--- src/rtl/demux4_stage_if.sv ---
// Handshake bundle for demux4_stage: one producer port, four consumer ports
// sharing a single data/select bus.
interface demux4_stage_if #(
  parameter int WIDTH = 32
);
  logic             in_valid;
  logic             in_ready;
  logic [1:0]       select;
  logic [WIDTH-1:0] data_i;
  logic [3:0]       out_valid;
  logic [3:0]       out_ready;
  logic [WIDTH-1:0] data_o;
  logic [1:0]       out_sel;

  modport master (
    output in_valid,
    output select,
    output data_i,
    output out_ready,
    input  in_ready,
    input  out_valid,
    input  data_o,
    input  out_sel
  );

  modport slave (
    input  in_valid,
    input  select,
    input  data_i,
    input  out_ready,
    output in_ready,
    output out_valid,
    output data_o,
    output out_sel
  );
endinterface

--- src/rtl/demux4_stage.sv ---
// Registered 1-to-4 demux stage with valid/ready handshake.
// Define DEMUX4_SKID_EN for a skid entry and a registered in_ready.
module demux4_stage #(
  parameter int WIDTH = 32
) (
  input logic clk,
  input logic rst_n,
  demux4_stage_if.slave bus
);

  typedef struct packed {
    logic             valid;
    logic [1:0]       sel;
    logic [WIDTH-1:0] data;
  } hold_t;

  hold_t hr_q, hr_d;
  hold_t in_word;
  logic  drain;
  logic  fire_in;

  assign in_word = {1'b1, bus.select, bus.data_i};
  assign drain   = hr_q.valid & bus.out_ready[hr_q.sel];
  assign fire_in = bus.in_valid & bus.in_ready;

  assign bus.out_valid = hr_q.valid
                       ? (4'b0001 << hr_q.sel)
                       : 4'b0000;
  assign bus.data_o    = hr_q.data;
  assign bus.out_sel   = hr_q.sel;

`ifdef DEMUX4_SKID_EN

  typedef enum logic [1:0] {
    EMPTY = 2'd0,
    ONE   = 2'd1,
    TWO   = 2'd2
  } state_e;

  state_e state_q, state_d;
  hold_t  sk_q, sk_d;
  logic   rdy_q, rdy_d;

  assign bus.in_ready = rdy_q;

  always_comb begin
    state_d = state_q;
    hr_d    = hr_q;
    sk_d    = sk_q;
    unique case (state_q)
      EMPTY: begin
        if (fire_in) begin
          hr_d    = in_word;
          state_d = ONE;
        end
      end
      ONE: begin
        unique case (1'b1)
          fire_in & drain: begin
            hr_d = in_word;
          end
          fire_in & !drain: begin
            sk_d    = in_word;
            state_d = TWO;
          end
          !fire_in & drain: begin
            hr_d.valid = 1'b0;
            state_d    = EMPTY;
          end
          default: ;
        endcase
      end
      TWO: begin
        // in_ready is low here, so only a drain can move
        if (drain) begin
          hr_d       = sk_q;
          sk_d.valid = 1'b0;
          state_d    = ONE;
        end
      end
      default: begin
        state_d = EMPTY;
        hr_d    = '0;
        sk_d    = '0;
      end
    endcase
    rdy_d = !sk_d.valid;
  end

  always_ff @(posedge clk or negedge rst_n) begin
    if (!rst_n) begin
      state_q <= EMPTY;
      hr_q    <= '0;
      sk_q    <= '0;
      rdy_q   <= 1'b0;
    end else begin
      state_q <= state_d;
      hr_q    <= hr_d;
      sk_q    <= sk_d;
      rdy_q   <= rdy_d;
    end
  end

`else

  // drain and fill in the same cycle reload HR with no bubble
  assign bus.in_ready = !hr_q.valid
                      | bus.out_ready[hr_q.sel];

  always_comb begin
    hr_d = hr_q;
    if (fire_in) begin
      hr_d = in_word;
    end else if (drain) begin
      hr_d.valid = 1'b0;
    end
  end

  always_ff @(posedge clk or negedge rst_n) begin
    if (!rst_n) begin
      hr_q <= '0;
    end else begin
      hr_q <= hr_d;
    end
  end

`endif

`ifndef SYNTHESIS
  a_onehot: assert property (
    @(posedge clk) disable iff (!rst_n)
    $onehot0(bus.out_valid)
  );

  a_hold: assert property (
    @(posedge clk) disable iff (!rst_n)
    (|bus.out_valid && !(|(bus.out_valid & bus.out_ready)))
    |=> ($stable(bus.data_o) && $stable(bus.out_sel))
  );
`endif

endmodule

--- src/flat_wrapper.sv ---
// flat-port wrapper written by rule: the top's interface ports become plain ports
module demux4_stage_flat 
#(
  parameter int WIDTH = 32
)
  (clk, rst_n, bus_in_valid, bus_select, bus_data_i, bus_out_ready, bus_in_ready, bus_out_valid, bus_data_o, bus_out_sel);
  demux4_stage_if #(.WIDTH(WIDTH)) bus_i ();
  input logic clk;
  input logic rst_n;
  input wire logic [$bits(bus_i.in_valid)-1:0] bus_in_valid;
  input wire logic [$bits(bus_i.select)-1:0] bus_select;
  input wire logic [$bits(bus_i.data_i)-1:0] bus_data_i;
  input wire logic [$bits(bus_i.out_ready)-1:0] bus_out_ready;
  output wire logic [$bits(bus_i.in_ready)-1:0] bus_in_ready;
  output wire logic [$bits(bus_i.out_valid)-1:0] bus_out_valid;
  output wire logic [$bits(bus_i.data_o)-1:0] bus_data_o;
  output wire logic [$bits(bus_i.out_sel)-1:0] bus_out_sel;
  assign bus_i.in_valid = bus_in_valid;
  assign bus_i.select = bus_select;
  assign bus_i.data_i = bus_data_i;
  assign bus_i.out_ready = bus_out_ready;
  assign bus_in_ready = bus_i.in_ready;
  assign bus_out_valid = bus_i.out_valid;
  assign bus_data_o = bus_i.data_o;
  assign bus_out_sel = bus_i.out_sel;
  demux4_stage #(.WIDTH(WIDTH)) u_core (.clk(clk), .rst_n(rst_n), .bus(bus_i));
endmodule
--- config.mk ---
export PLATFORM = ihp-sg13g2
export DESIGN_NAME = demux4_stage_flat
export DESIGN_NICKNAME = d
export VERILOG_FILES = /design/src/rtl/demux4_stage_if.sv /design/src/rtl/demux4_stage.sv /design/src/flat_wrapper.sv
export SDC_FILE = /design/constraint.sdc
export NUM_CORES = 1
export LEC_CHECK = 0
export BUFFER_PORTS_ARGS = -buffer_cell sg13g2_buf_2
export CORE_MARGIN = 20
export CORE_UTILIZATION = 45
export DETAILED_ROUTE_END_ITERATION = 8
export GPL_TIMING_DRIVEN = 0
export PLACE_DENSITY = 0.8
export SLEW_MARGIN = 20
export SYNTH_ARGS = -nofsm -noshare
export SYNTH_HDL_FRONTEND = slang
export SYNTH_SLANG_ARGS = --single-unit
--- constraint.sdc ---
create_clock -name clk -period 2.45 [get_ports clk]
set_input_delay 0.3675 -clock clk [delete_from_list [all_inputs] [get_ports clk]]
set_output_delay 0.3675 -clock clk [all_outputs]
set_load 0.05 [all_outputs]
# ---- Word level (Yosys, flattened, before mapping)
# Index checks and enable logic that the tools add are counted.
dict set report totals {
  reg_bits 35
  latchBits 0
  mem_bits_rw 0
  mem_bits_ro 0
  inputBits 41
  out_inout_bits 39
  n_memories 0
}
dict set report op_classes {
  addsub 0
  mul 0
  div 0
  n_lt_le_gt_ge 1
  eq_ne 0
  shift 1
  muxes 5
  bitwise 3
  n_reduce_logical 2
}
# cell count
set op_table {}
lappend op_table {{4-bit 2-to-1 mux} 1}
lappend op_table {{1-bit by 2-bit << shifter with 4-bit output, first input constant} 1}
lappend op_table {{2-bit by 3-bit < comparator with 1-bit output, second input constant} 1}
lappend op_table {{1-bit 2-to-1 mux} 3}
lappend op_table {{1-bit AND} 2}
lappend op_table {{1-bit binary-select mux with 2-bit select} 1}
lappend op_table {{2-bit nonzero test} 1}
lappend op_table {{1-bit zero test} 1}
lappend op_table {{1-bit bitwise OR} 1}

# ---- Depth between registers and ports, before layout
# Gate-level depths: netlist of run 1.
dict set report logic_depth {
  ltp_word 5
  ltp_mapped 6
}

# ---- Worst setup path before layout of run 1
# Ideal clock, no wire load.
dict set report synth_path {
  path_kind {input port to output port}
  startpoint {input port bus_out_ready[2]}
  endpoint {output port bus_in_ready}
  t_arrival_ns 0.862
  required_time_ns 2.082
  path_slack_ns 1.221
  cell_stages 3
  path_cell_list {nand2_1 > nand3_1 > nor2b_1}
}
dict set report synth_between {
  elab_chain_cells 3
}
# element line
set synth_rtl {}
lappend synth_rtl {{from (decl)} flat_wrapper.sv:13} ;# input wire logic [$bits(bus_i.out_ready)-1:0] bus_out_ready;
lappend synth_rtl {{1-bit binary-select mux with 2-bit select} demux4_stage.sv:108} ;# | bus.out_ready[hr_q.sel];
lappend synth_rtl {{1-bit 2-to-1 mux (not written as such)} demux4_stage.sv:108}
lappend synth_rtl {{1-bit bitwise OR} demux4_stage.sv:108}
lappend synth_rtl {{to (decl)} flat_wrapper.sv:14} ;# output wire logic [$bits(bus_i.in_ready)-1:0] bus_in_ready;
# No other way between the ends. The select of a mux whose other input is x is not followed.

# ---- Worst setup path in the final report of run 1
dict set report layout_path {
  startpoint {register u_core.hr_q, in the netlist u_core.bus.out_sel[1]}
  endpoint {register u_core.hr_q, in the netlist u_core.bus.data_o[11]}
}
dict set report layout_between {
  elab_chain_cells 4
}
# element line
set layout_rtl {}
lappend layout_rtl {{from (decl)} demux4_stage.sv:17} ;# hold_t hr_q, hr_d;
lappend layout_rtl {{from (signal assigned)} demux4_stage.sv:123} ;# hr_q <= hr_d;
lappend layout_rtl {{1-bit binary-select mux with 2-bit select} demux4_stage.sv:108}
lappend layout_rtl {{1-bit 2-to-1 mux (not written as such)} demux4_stage.sv:108}
lappend layout_rtl {{1-bit bitwise OR} demux4_stage.sv:108}
lappend layout_rtl {{1-bit AND} demux4_stage.sv:24} ;# assign fire_in = bus.in_valid & bus.in_ready;
# No other way between the ends. The select of a mux whose other input is x is not followed.
# A chain may end at the register's enable or synchronous reset.

==> metrics.txt, run 1 <==
Peak VDD IR 6.00 mV; Post-Syn Area 0.00290 sq mm; most frequent CP cell buf_1; Worst Reg-to-Reg Cells 8; CTS Buf Count 9; Worst path max stage delay 0.22 ns; clk buf depth 2; max cap viols 0; Avg Inst Size Synth approximately 23 sq um; Slew headroom 0.908; Clk pin slew, worst setup/hold paths 0.04 ns; RSZ-0062 raised after global routing no; area of the multi-input gates 778 sq um; via count roughly 1100; IO buf count 79; routability cong. 0.547; clk_skew a little under 0.005 ns; final worst path period share 0.584; # hold bufs at CTS 0; compound-cell area share of the yosys netlist 0.00626; Worst Hold Path Cells 1; Pleak 164 nW; H-tree Lvls 3; # fillers 308; total power roughly 2.7 mW; synth unique cells 16; initial core utilization 0.481; first-pass GRT wire length 8.27 mm; reg2reg end u_core.bus.data_o[11]; worst slew pin tran 0.231 ns; GRT Overall Usage 0.0557; Critical Path, Cell by Cell buf_1 > mux2_2 > nor2_2 > nand3b_1 > buf_8 > buf_16 > buf_1 > mux2_1; dpl hpwl about 4.7 mm; Critical Path RT 2.55 ns; core area 0.00602 sq mm; starting DRC count in detailed routing 29; CTS resizes 0; clk root buf buf_4; Detail Route Antenna Nets 0; reg2reg start u_core.bus.out_sel[1]; crit path kind flop to flop; CP Launch Type flop; Placement Cell Area 0.00369 sq mm; CP Depth 8; R2R Setup Slk about 1.0 ns; CP endpoint kind flop; die height 120 um; post-synthesis xor/xnor area fraction 0; Taps Inserted 0; share of cells above drive strength 1 0.427; P&R area growth vs syn 32.7%; slowest CP cell mux2_2; postcts setup bufs 0; Skew-Pair Late Insertion Delay 0.22 ns; Bufs and invs on worst path 4; TritonRoute pass-1 iters 4; fin. max-slew vios 0; synth warn 1; initial antenna violation count 0; FF/Latch Area 0.00171 sq mm; outcome complete, no violations; Die W 120 um; synthesized flop and latch total 35; Setup-failing EPs final 0; top cell family by delay on the critical path buffers and inverters; end of the critical path u_core.bus.data_o[11]; Overflow after GRT 0; crit path DAT between 1.5 and 2 ns; CP startpoint u_core.bus.out_sel[1]; syn_nets 165; largest family of logic cells by synthesized area multiplexers; Sink Count 35; setup TNS 0 ns; pwr dens between 700 and 800 mW/mm^2; ANT cells 0; TritonCTS clock tree done; largest net degree at the start of global routing 9; Post-route DRC 0; vias per cell 4.72; FP Rows 20; fin nets ~270; min Tclk post-route ~1.4 ns; final instance area 0.00385 sq mm; Die ar. 0.0145 sq mm; max-fanout violation count 0; Hold Fails Final Rpt 0; worst min path class flop to flop; Mapped Cells about 120; largest fanout on the critical path 8; Max Freq 699 MHz; fraction of the mapped netlist area in simple logic gates 0.0469; Final Routed Wirelength 5.67 mm; sequential area share after synthesis 0.591; multiplexer area fraction after synthesis 0.215; vias in the first global route 1139; Top Ports 80; DR WL/cell between 20 and 25 um; Layout Utilization 0.639
==> synthesized netlist by cell type, drive strengths merged <==
library cell  count  area share
nand2b            2      0.0063
nor2b             3      0.0094
and3              1      0.0044
nor2              2      0.0063
and2              1      0.0031
buf              38        0.14
mux2             34        0.22
o21ai             2      0.0063
nand3             1      0.0031
nand3b            1      0.0044
dfrbpq           35        0.59
nand2             4       0.010
==> per-stage QoR <==
stage          worst slack (ns)  cells  hold slack (ns)
5_1_grt                   0.901    227            0.312
2_1_floorplan              1.22    124            0.289
3_5_place_dp              0.990    213            0.308
4_1_cts                   0.999    227            0.316
3_3_place_gp               1.24    203            0.306
6_report                   1.02    227            0.315
==> registers in the layout, indices dropped and copies added (netlist names) <==
register and cells:
u_core.bus.data_o 32, u_core.bus.out_sel 2, u_core.hr_q 1
==> final cells by class <==
type / count / share of cell area
Clock inverter: 5 / 0.00708
Sequential cell: 35 / 0.446
Timing Repair Buffer: 89 / 0.205
Buffer: 38 / 0.106
Multi-Input combinational cell: 51 / 0.202
Clock buffer: 9 / 0.0340
==> power breakdown <==
part	internal, mW	switching, mW
logic	0.519	0.736
registers	1.14	0.0813
clock network	0.140	0.128
total	1.80	0.946
==> worst min-delay path by stage <==
stage	startpoint	endpoint
global route	bus_data_i[9]	u_core.bus.data_o[9]
finish	u_core.bus.data_o[25]	u_core.bus.data_o[25]
CTS	bus_select[0]	u_core.bus.out_sel[0]
global placement	u_core.bus.data_o[11]	u_core.bus.data_o[11]
detailed placement	u_core.bus.data_o[26]	u_core.bus.data_o[26]
floorplan	u_core.bus.out_sel[0]	u_core.bus.out_sel[0]
==> metal layers <==
layer,global-route usage,up-vias,wire length [um]
Metal5,0,-,0
Metal4,0,0,36
Metal3,0.0826,14,2300
Metal2,0.149,438,3340
Metal1,-,620,-
==> layout by cell type, fill, tap and decap left out, drive strengths merged <==
master  netlist  routed
nand3b        1       1
inv           0       5
nor2          2       2
nand2         4       4
o21ai         2       2
and2          1       1
nand3         1       1
mux2         34      34
dfrbpq       35      35
nor2b         3       3
nand2b        2       2
and3          1       1
buf          38     136
==> logic make-up after synthesis <==
family	count (synthesis)
buffers and inverters	38
muxes	34
DFF	35
and+or+nand+nor	15
AOI/OAI and AO/OA	2
(Power assumes the default switching activity.)
==> run 2, diff against run 1 <==
Settings changed: ABC_AREA from default to 1, PLACE_DENSITY 0.8 to 0.81.
Clock period 2.45 ns to 1.3 ns, I/O delays scaled along.
==> run 2 against run 1 <==
Clock power is 95% higher. Via count rose by 39%. Sequential cell count unchanged. Largest cell class unchanged. Highest routed layer unchanged.
==> metrics.txt, run 2 <==
outcome complete, no violations; Critical Path RT 1.11 ns; share of cells above drive strength 1 0.521; most frequent cells in the layout buf_2, nand2_2, buf_1; CP Launch Type flop; Mapped Cells 200; routability cong. 0.564; Synth top area share 0.524; Overflow after GRT 0; Sink Count 35; largest fanout on the critical path 8; Peak VDD IR 11.2 mV; Setup-failing EPs final 0; vias in the first global route 1649; worst min path class input port to flop; max reg flops 32; Post-route DRC 0; final worst slack 0.0776 ns; H-tree Lvls 3; synth warn 1; clk root buf buf_4; Taps Inserted 0; pwr dens 1300 mW/mm^2; worst slew pin tran ~0.25 ns; IO buf count between 70 and 80; initial antenna violation count 0; DR WL/cell 23.0 um; total power 5.67 mW; Skew-Pair Late Insertion Delay about 0.23 ns; CP endpoint kind output pin; dpl hpwl between 5 and 6 mm; clk_skew 0.00486 ns; core area 0.00674 sq mm; Placement Cell Area 0.00410 sq mm; Pleak 180 nW; RSZ-0062 raised after global routing no; first-pass GRT wire length 10.9 mm; Detail Route Antenna Nets 0; R2R Setup Slk 0.15 ns; # hold bufs at CTS 0; most frequent cells after synthesis nand2_2, buf_1, nand3_1; clk buf depth 2; Hold Fails Final Rpt 0; die height 125 um; Die W 125 um; Avg Inst Size Synth approximately 16 sq um; Final Routed Wirelength 7.14 mm; hold_ws roughly 0.14 ns; max cap viols 0; final instance area 0.00436 sq mm; initial core utilization 0.485; pre-CTS WS -0.269 ns; sequential area share after synthesis 0.524; P&R area growth vs syn 33.1%; top-count cell post-synth nand2_2; final worst path period share 0.940; FP Rows 21; Layout Utilization 0.646; min Tclk post-route 1.22 ns; Top Ports 80; Die ar. around 0.016 sq mm; fin. max-slew vios 0; synth unique cells 13; prevailing post-synth register cell dfrbpq_1; Clk pin slew, worst setup/hold paths 0.04 ns; vias per cell 4.80; largest net degree at the start of global routing 9; GRT Overall Usage 0.0648; ANT cells 0; crit path DAT 1.03 ns; Max Freq a little over 800 MHz; crit path kind flop to output pin; fin nets around 350; starting DRC count in detailed routing 38; synthesized flop and latch total 35; max-fanout violation count 0; TritonRoute pass-1 iters 4; Post-Syn Area 0.00327 sq mm; synth top area cells dfrbpq_1, nand2_2, nand3_1, buf_1, buf_8; cell taking the most area after synthesis dfrbpq_1; TritonCTS clock tree done; via count 1493; syn_nets 241; CTS Buf Count 9; most common cell after layout, fill and taps aside buf_2; Slew headroom 0.902
-- run 2: cell count changes after synthesis, moves of 3 or more --
cell / before / now
buf_1: 34 / 40
nand2_2: 0 / 60
nand2_1: 4 / 12
nand3_1: 1 / 36
mux2_2: 4 / 0
mux2_1: 30 / 0
nor3_1: 0 / 5
buf_8: 1 / 4
inv_1: 0 / 3
buf_16: 3 / 0
-- run 2: logic make-up (layout without fill, tap and decap cells) --
group           count (synthesis)  count (layout)  synth area share
buf+inv                        49             160             0.129
simple gates                  115             115             0.345
compound gates                  1               1           0.00277
flops                          35              35             0.524
-- run 2: path summary, 6_finish.rpt --
check | start | to | cells past startpoint
min in group asynchronous | rst_n | u_core.bus.data_o[31] | 2
setup / recovery | u_core.bus.out_sel[1] | bus_in_ready | 8
hold / removal | bus_data_i[24] | u_core.bus.data_o[24] | 3
setup reg to reg | u_core.bus.out_sel[1] | u_core.bus.data_o[0] | 11
max in group asynchronous | rst_n | u_core.bus.data_o[16] | 4
hold reg to reg | u_core.bus.data_o[27] | u_core.bus.data_o[27] | 2
-- run 2: cell type report --
cell class	instances	area (sq um)
Timing Repair Buffer	98	925
Multi-Input combinational cell	116	1140
Sequential cell	35	1720
Fill cell	364	2390
Clock buffer	9	131
Inverter	4	27.2
Clock inverter	5	27.2
Buffer	44	385
-- run 2: report_power, final --
part	internal (mW)	total (mW)	switching (mW)
logic	1.03	2.77	1.73
clock network	0.265	0.525	0.260
registers	2.17	2.38	0.211
-- run 2: what timing repair did --
action	in CTS	in global routing
pin swaps	1	0
endpoints found under the hold margin	0	0
gates resized for setup	12	8
setup endpoints to repair	31	28
setup buffers	1	3
-- run 2: critical path, cell delays in order (launching register included) --
cell and delay (ns):
dfrbpq_2 0.24, inv_4 0.05, nand3_1 0.04, nand2_1 0.05, nor2b_1 0.07, nand2_2 0.09, buf_8 0.11, buf_8 0.08
buf_8 0.08
-- run 2: routing by layer --
layer   track usage  up-vias  wire length, um
Metal5            0        -                0
Metal4            0        0               10
Metal3        0.106        2             3320
Metal2        0.159      640             3820
Metal1            -      851                -
-- run 2: through the flow --
stage | std cells | TNS (ns)
floorplan | 200 | 0
global placement | 278 | 0
detailed placement | 294 | -6.45
CTS | 309 | 0
global route | 311 | 0
finish | 311 | 0
==> run 3, diff against run 2 <==
Settings changed: CELL_PAD_IN_SITES_DETAIL_PLACEMENT from default to 1, CELL_PAD_IN_SITES_GLOBAL_PLACEMENT from default to 2, CORE_UTILIZATION 45 to 27, PLACE_DENSITY 0.81 to 0.79.
==> run 3 against run 2 <==
Non-clock buffer count increased by 3. First-iteration DRC count decreased by 7.9%. Sequential cell count unchanged. Routed wire length increased by 9.7%. Largest cell class unchanged. Highest routed layer unchanged.
==> metrics.txt, run 3 (synthesized netlist as in run 2, its figures left out) <==
share of cells above drive strength 1 0.519; Detail Route Antenna Nets 0; WL Metal2 4.12 mm; CP Launch Type flop; Die ar. 0.0225 sq mm; GRT Overall Usage 0.0489; pre-CTS WS -0.343 ns; Hold Fails Final Rpt 0; Top Ports 80; final instance area 0.00438 sq mm; Setup-failing EPs final 0; Final Routed Wirelength 7.84 mm; CTS Buf Count 9; most common cell after layout, fill and taps aside buf_2; worst slew pin tran 0.238 ns; Worst Hold Path EP u_core.bus.data_o[23]; starting DRC count in detailed routing 35; Skew-Pair Late Insertion Delay 0.22 ns; Critical Path, Cell by Cell buf_8 > nand3_1 > nand2_1 > nor2b_1 > nand2_2 > buf_8 > buf_8 > buf_8; largest fanout on the critical path 8; # hold bufs at CTS 0; fin nets ~350; Pleak 454 nW; total power 5.71 mW; clk_skew 0.00495 ns; via count about 1500; ANT cells 0; FP Rows 28; max cap viols 0; worst min path class input port to flop; fin. max-slew vios 0; Post-Layout Cell Count 314; Max Freq roughly 850 MHz; Taps Inserted 0; Clk pin slew, worst setup/hold paths 0.04 ns; Bufs and invs on worst path 4; crit path DAT 0.99 ns; vias in the first global route 1746; final worst slack 0.119 ns; min Tclk post-route between 1 and 1.5 ns; Placement Cell Area a little over 0.004 sq mm; core area around 0.012 sq mm; placed insts around 300; Die W 150 um; dpl hpwl 6.46 mm; RSZ-0062 raised after global routing no; H-tree Lvls 3; Worst Reg-to-Reg Cells 12; # fillers between 800 and 900; setup TNS 0 ns; initial antenna violation count 0; slowest CP cell dfrbpq_2; most frequent cells in the layout buf_2, nand2_2, buf_1; Slew headroom 0.905; vias per cell 4.73; hold_ws 0.147 ns; max reg flops 32; WL Metal4 between 30 and 40 um; IO buf count 78; Overflow after GRT 0; max-fanout violation count 0; Worst Hold Path Cells 3; clk root buf buf_4; clk buf depth 2; DR WL/cell 25.0 um; Post-route DRC 0; CP startpoint u_core.bus.out_sel[0]; largest net degree at the start of global routing 9; hold wc startpoint bus_data_i[23]; final worst path period share 0.909; CP endpoint kind output pin; P&R area growth vs syn 33.9%; reg2reg start u_core.bus.out_sel[0]; die height 150 um; reg2reg end u_core.bus.data_o[27]; most frequent CP cell buf_8; pwr dens 1300 mW/mm^2; outcome complete, no violations; top cell family by delay on the critical path buffers and inverters; routability cong. 0.531; initial core utilization 0.281; Metal3 routed WL 3.68 mm; Layout Utilization 0.377; Critical Path RT 1.11 ns; crit path kind flop to output pin; TritonCTS clock tree done; R2R Setup Slk 0.13 ns; TritonRoute pass-1 iters 4; Sink Count 35; FF/Latch Area ~0.0017 sq mm; area of the multi-input gates 0.00114 sq mm; Peak VDD IR 9.87 mV; first-pass GRT wire length 11.8 mm; Worst path max stage delay 0.19 ns
## run 3: routing by layer
metal | global-route usage | share of wire | vias to the layer above
Metal4 | 0 | 0.0040 | 0
Metal3 | 0.0853 | 0.47 | 4
Metal2 | 0.113 | 0.53 | 626
Metal5 | 0 | 0 | -
Metal1 | - | - | 856
## run 3: repair_timing
action,4_1_cts,5_1_grt
resized for setup,17,2
pin swaps,1,0
setup endpoints to repair,36,26
setup buffers,3,4
## run 3: how the worst max path moves through the flow
stage	cells after the start	endpoint
after floorplan	2	bus_out_valid[3]
after global placement	8	u_core.bus.out_sel[0]
after detailed placement	11	u_core.bus.data_o[27]
after CTS	9	bus_in_ready
after global routing	8	bus_in_ready
final	8	bus_in_ready
## run 3: layout make-up
cell class | instances | share of cell area
sequential | 35 | 0.392
buffer | 44 | 0.0878
clock buffer | 9 | 0.0298
multi-input combinational | 116 | 0.260
timing repair buffer | 101 | 0.218
clock inverter | 5 | 0.00621
inverter | 4 | 0.00621
## run 3: worst register-to-register path, stage by stage, from the launching register on
cell and delay [ns]:
dfrbpq_2 0.19, buf_8 0.08, nand3_1 0.04, nand2_1 0.05
nor2b_1 0.07, nand2_2 0.07, buf_8 0.10, nand2_2 0.04
buf_4 0.11, buf_8 0.08, buf_4 0.12, nand2_2 0.06
nand2_2 0.04
## run 3: report_power, final
group | switching (mW) | internal (mW) | total [mW]
logic | 1.75 | 1.05 | 2.81
registers | 0.195 | 2.17 | 2.36
clock network | 0.267 | 0.265 | 0.533
total | 2.22 | 3.49 | 5.71
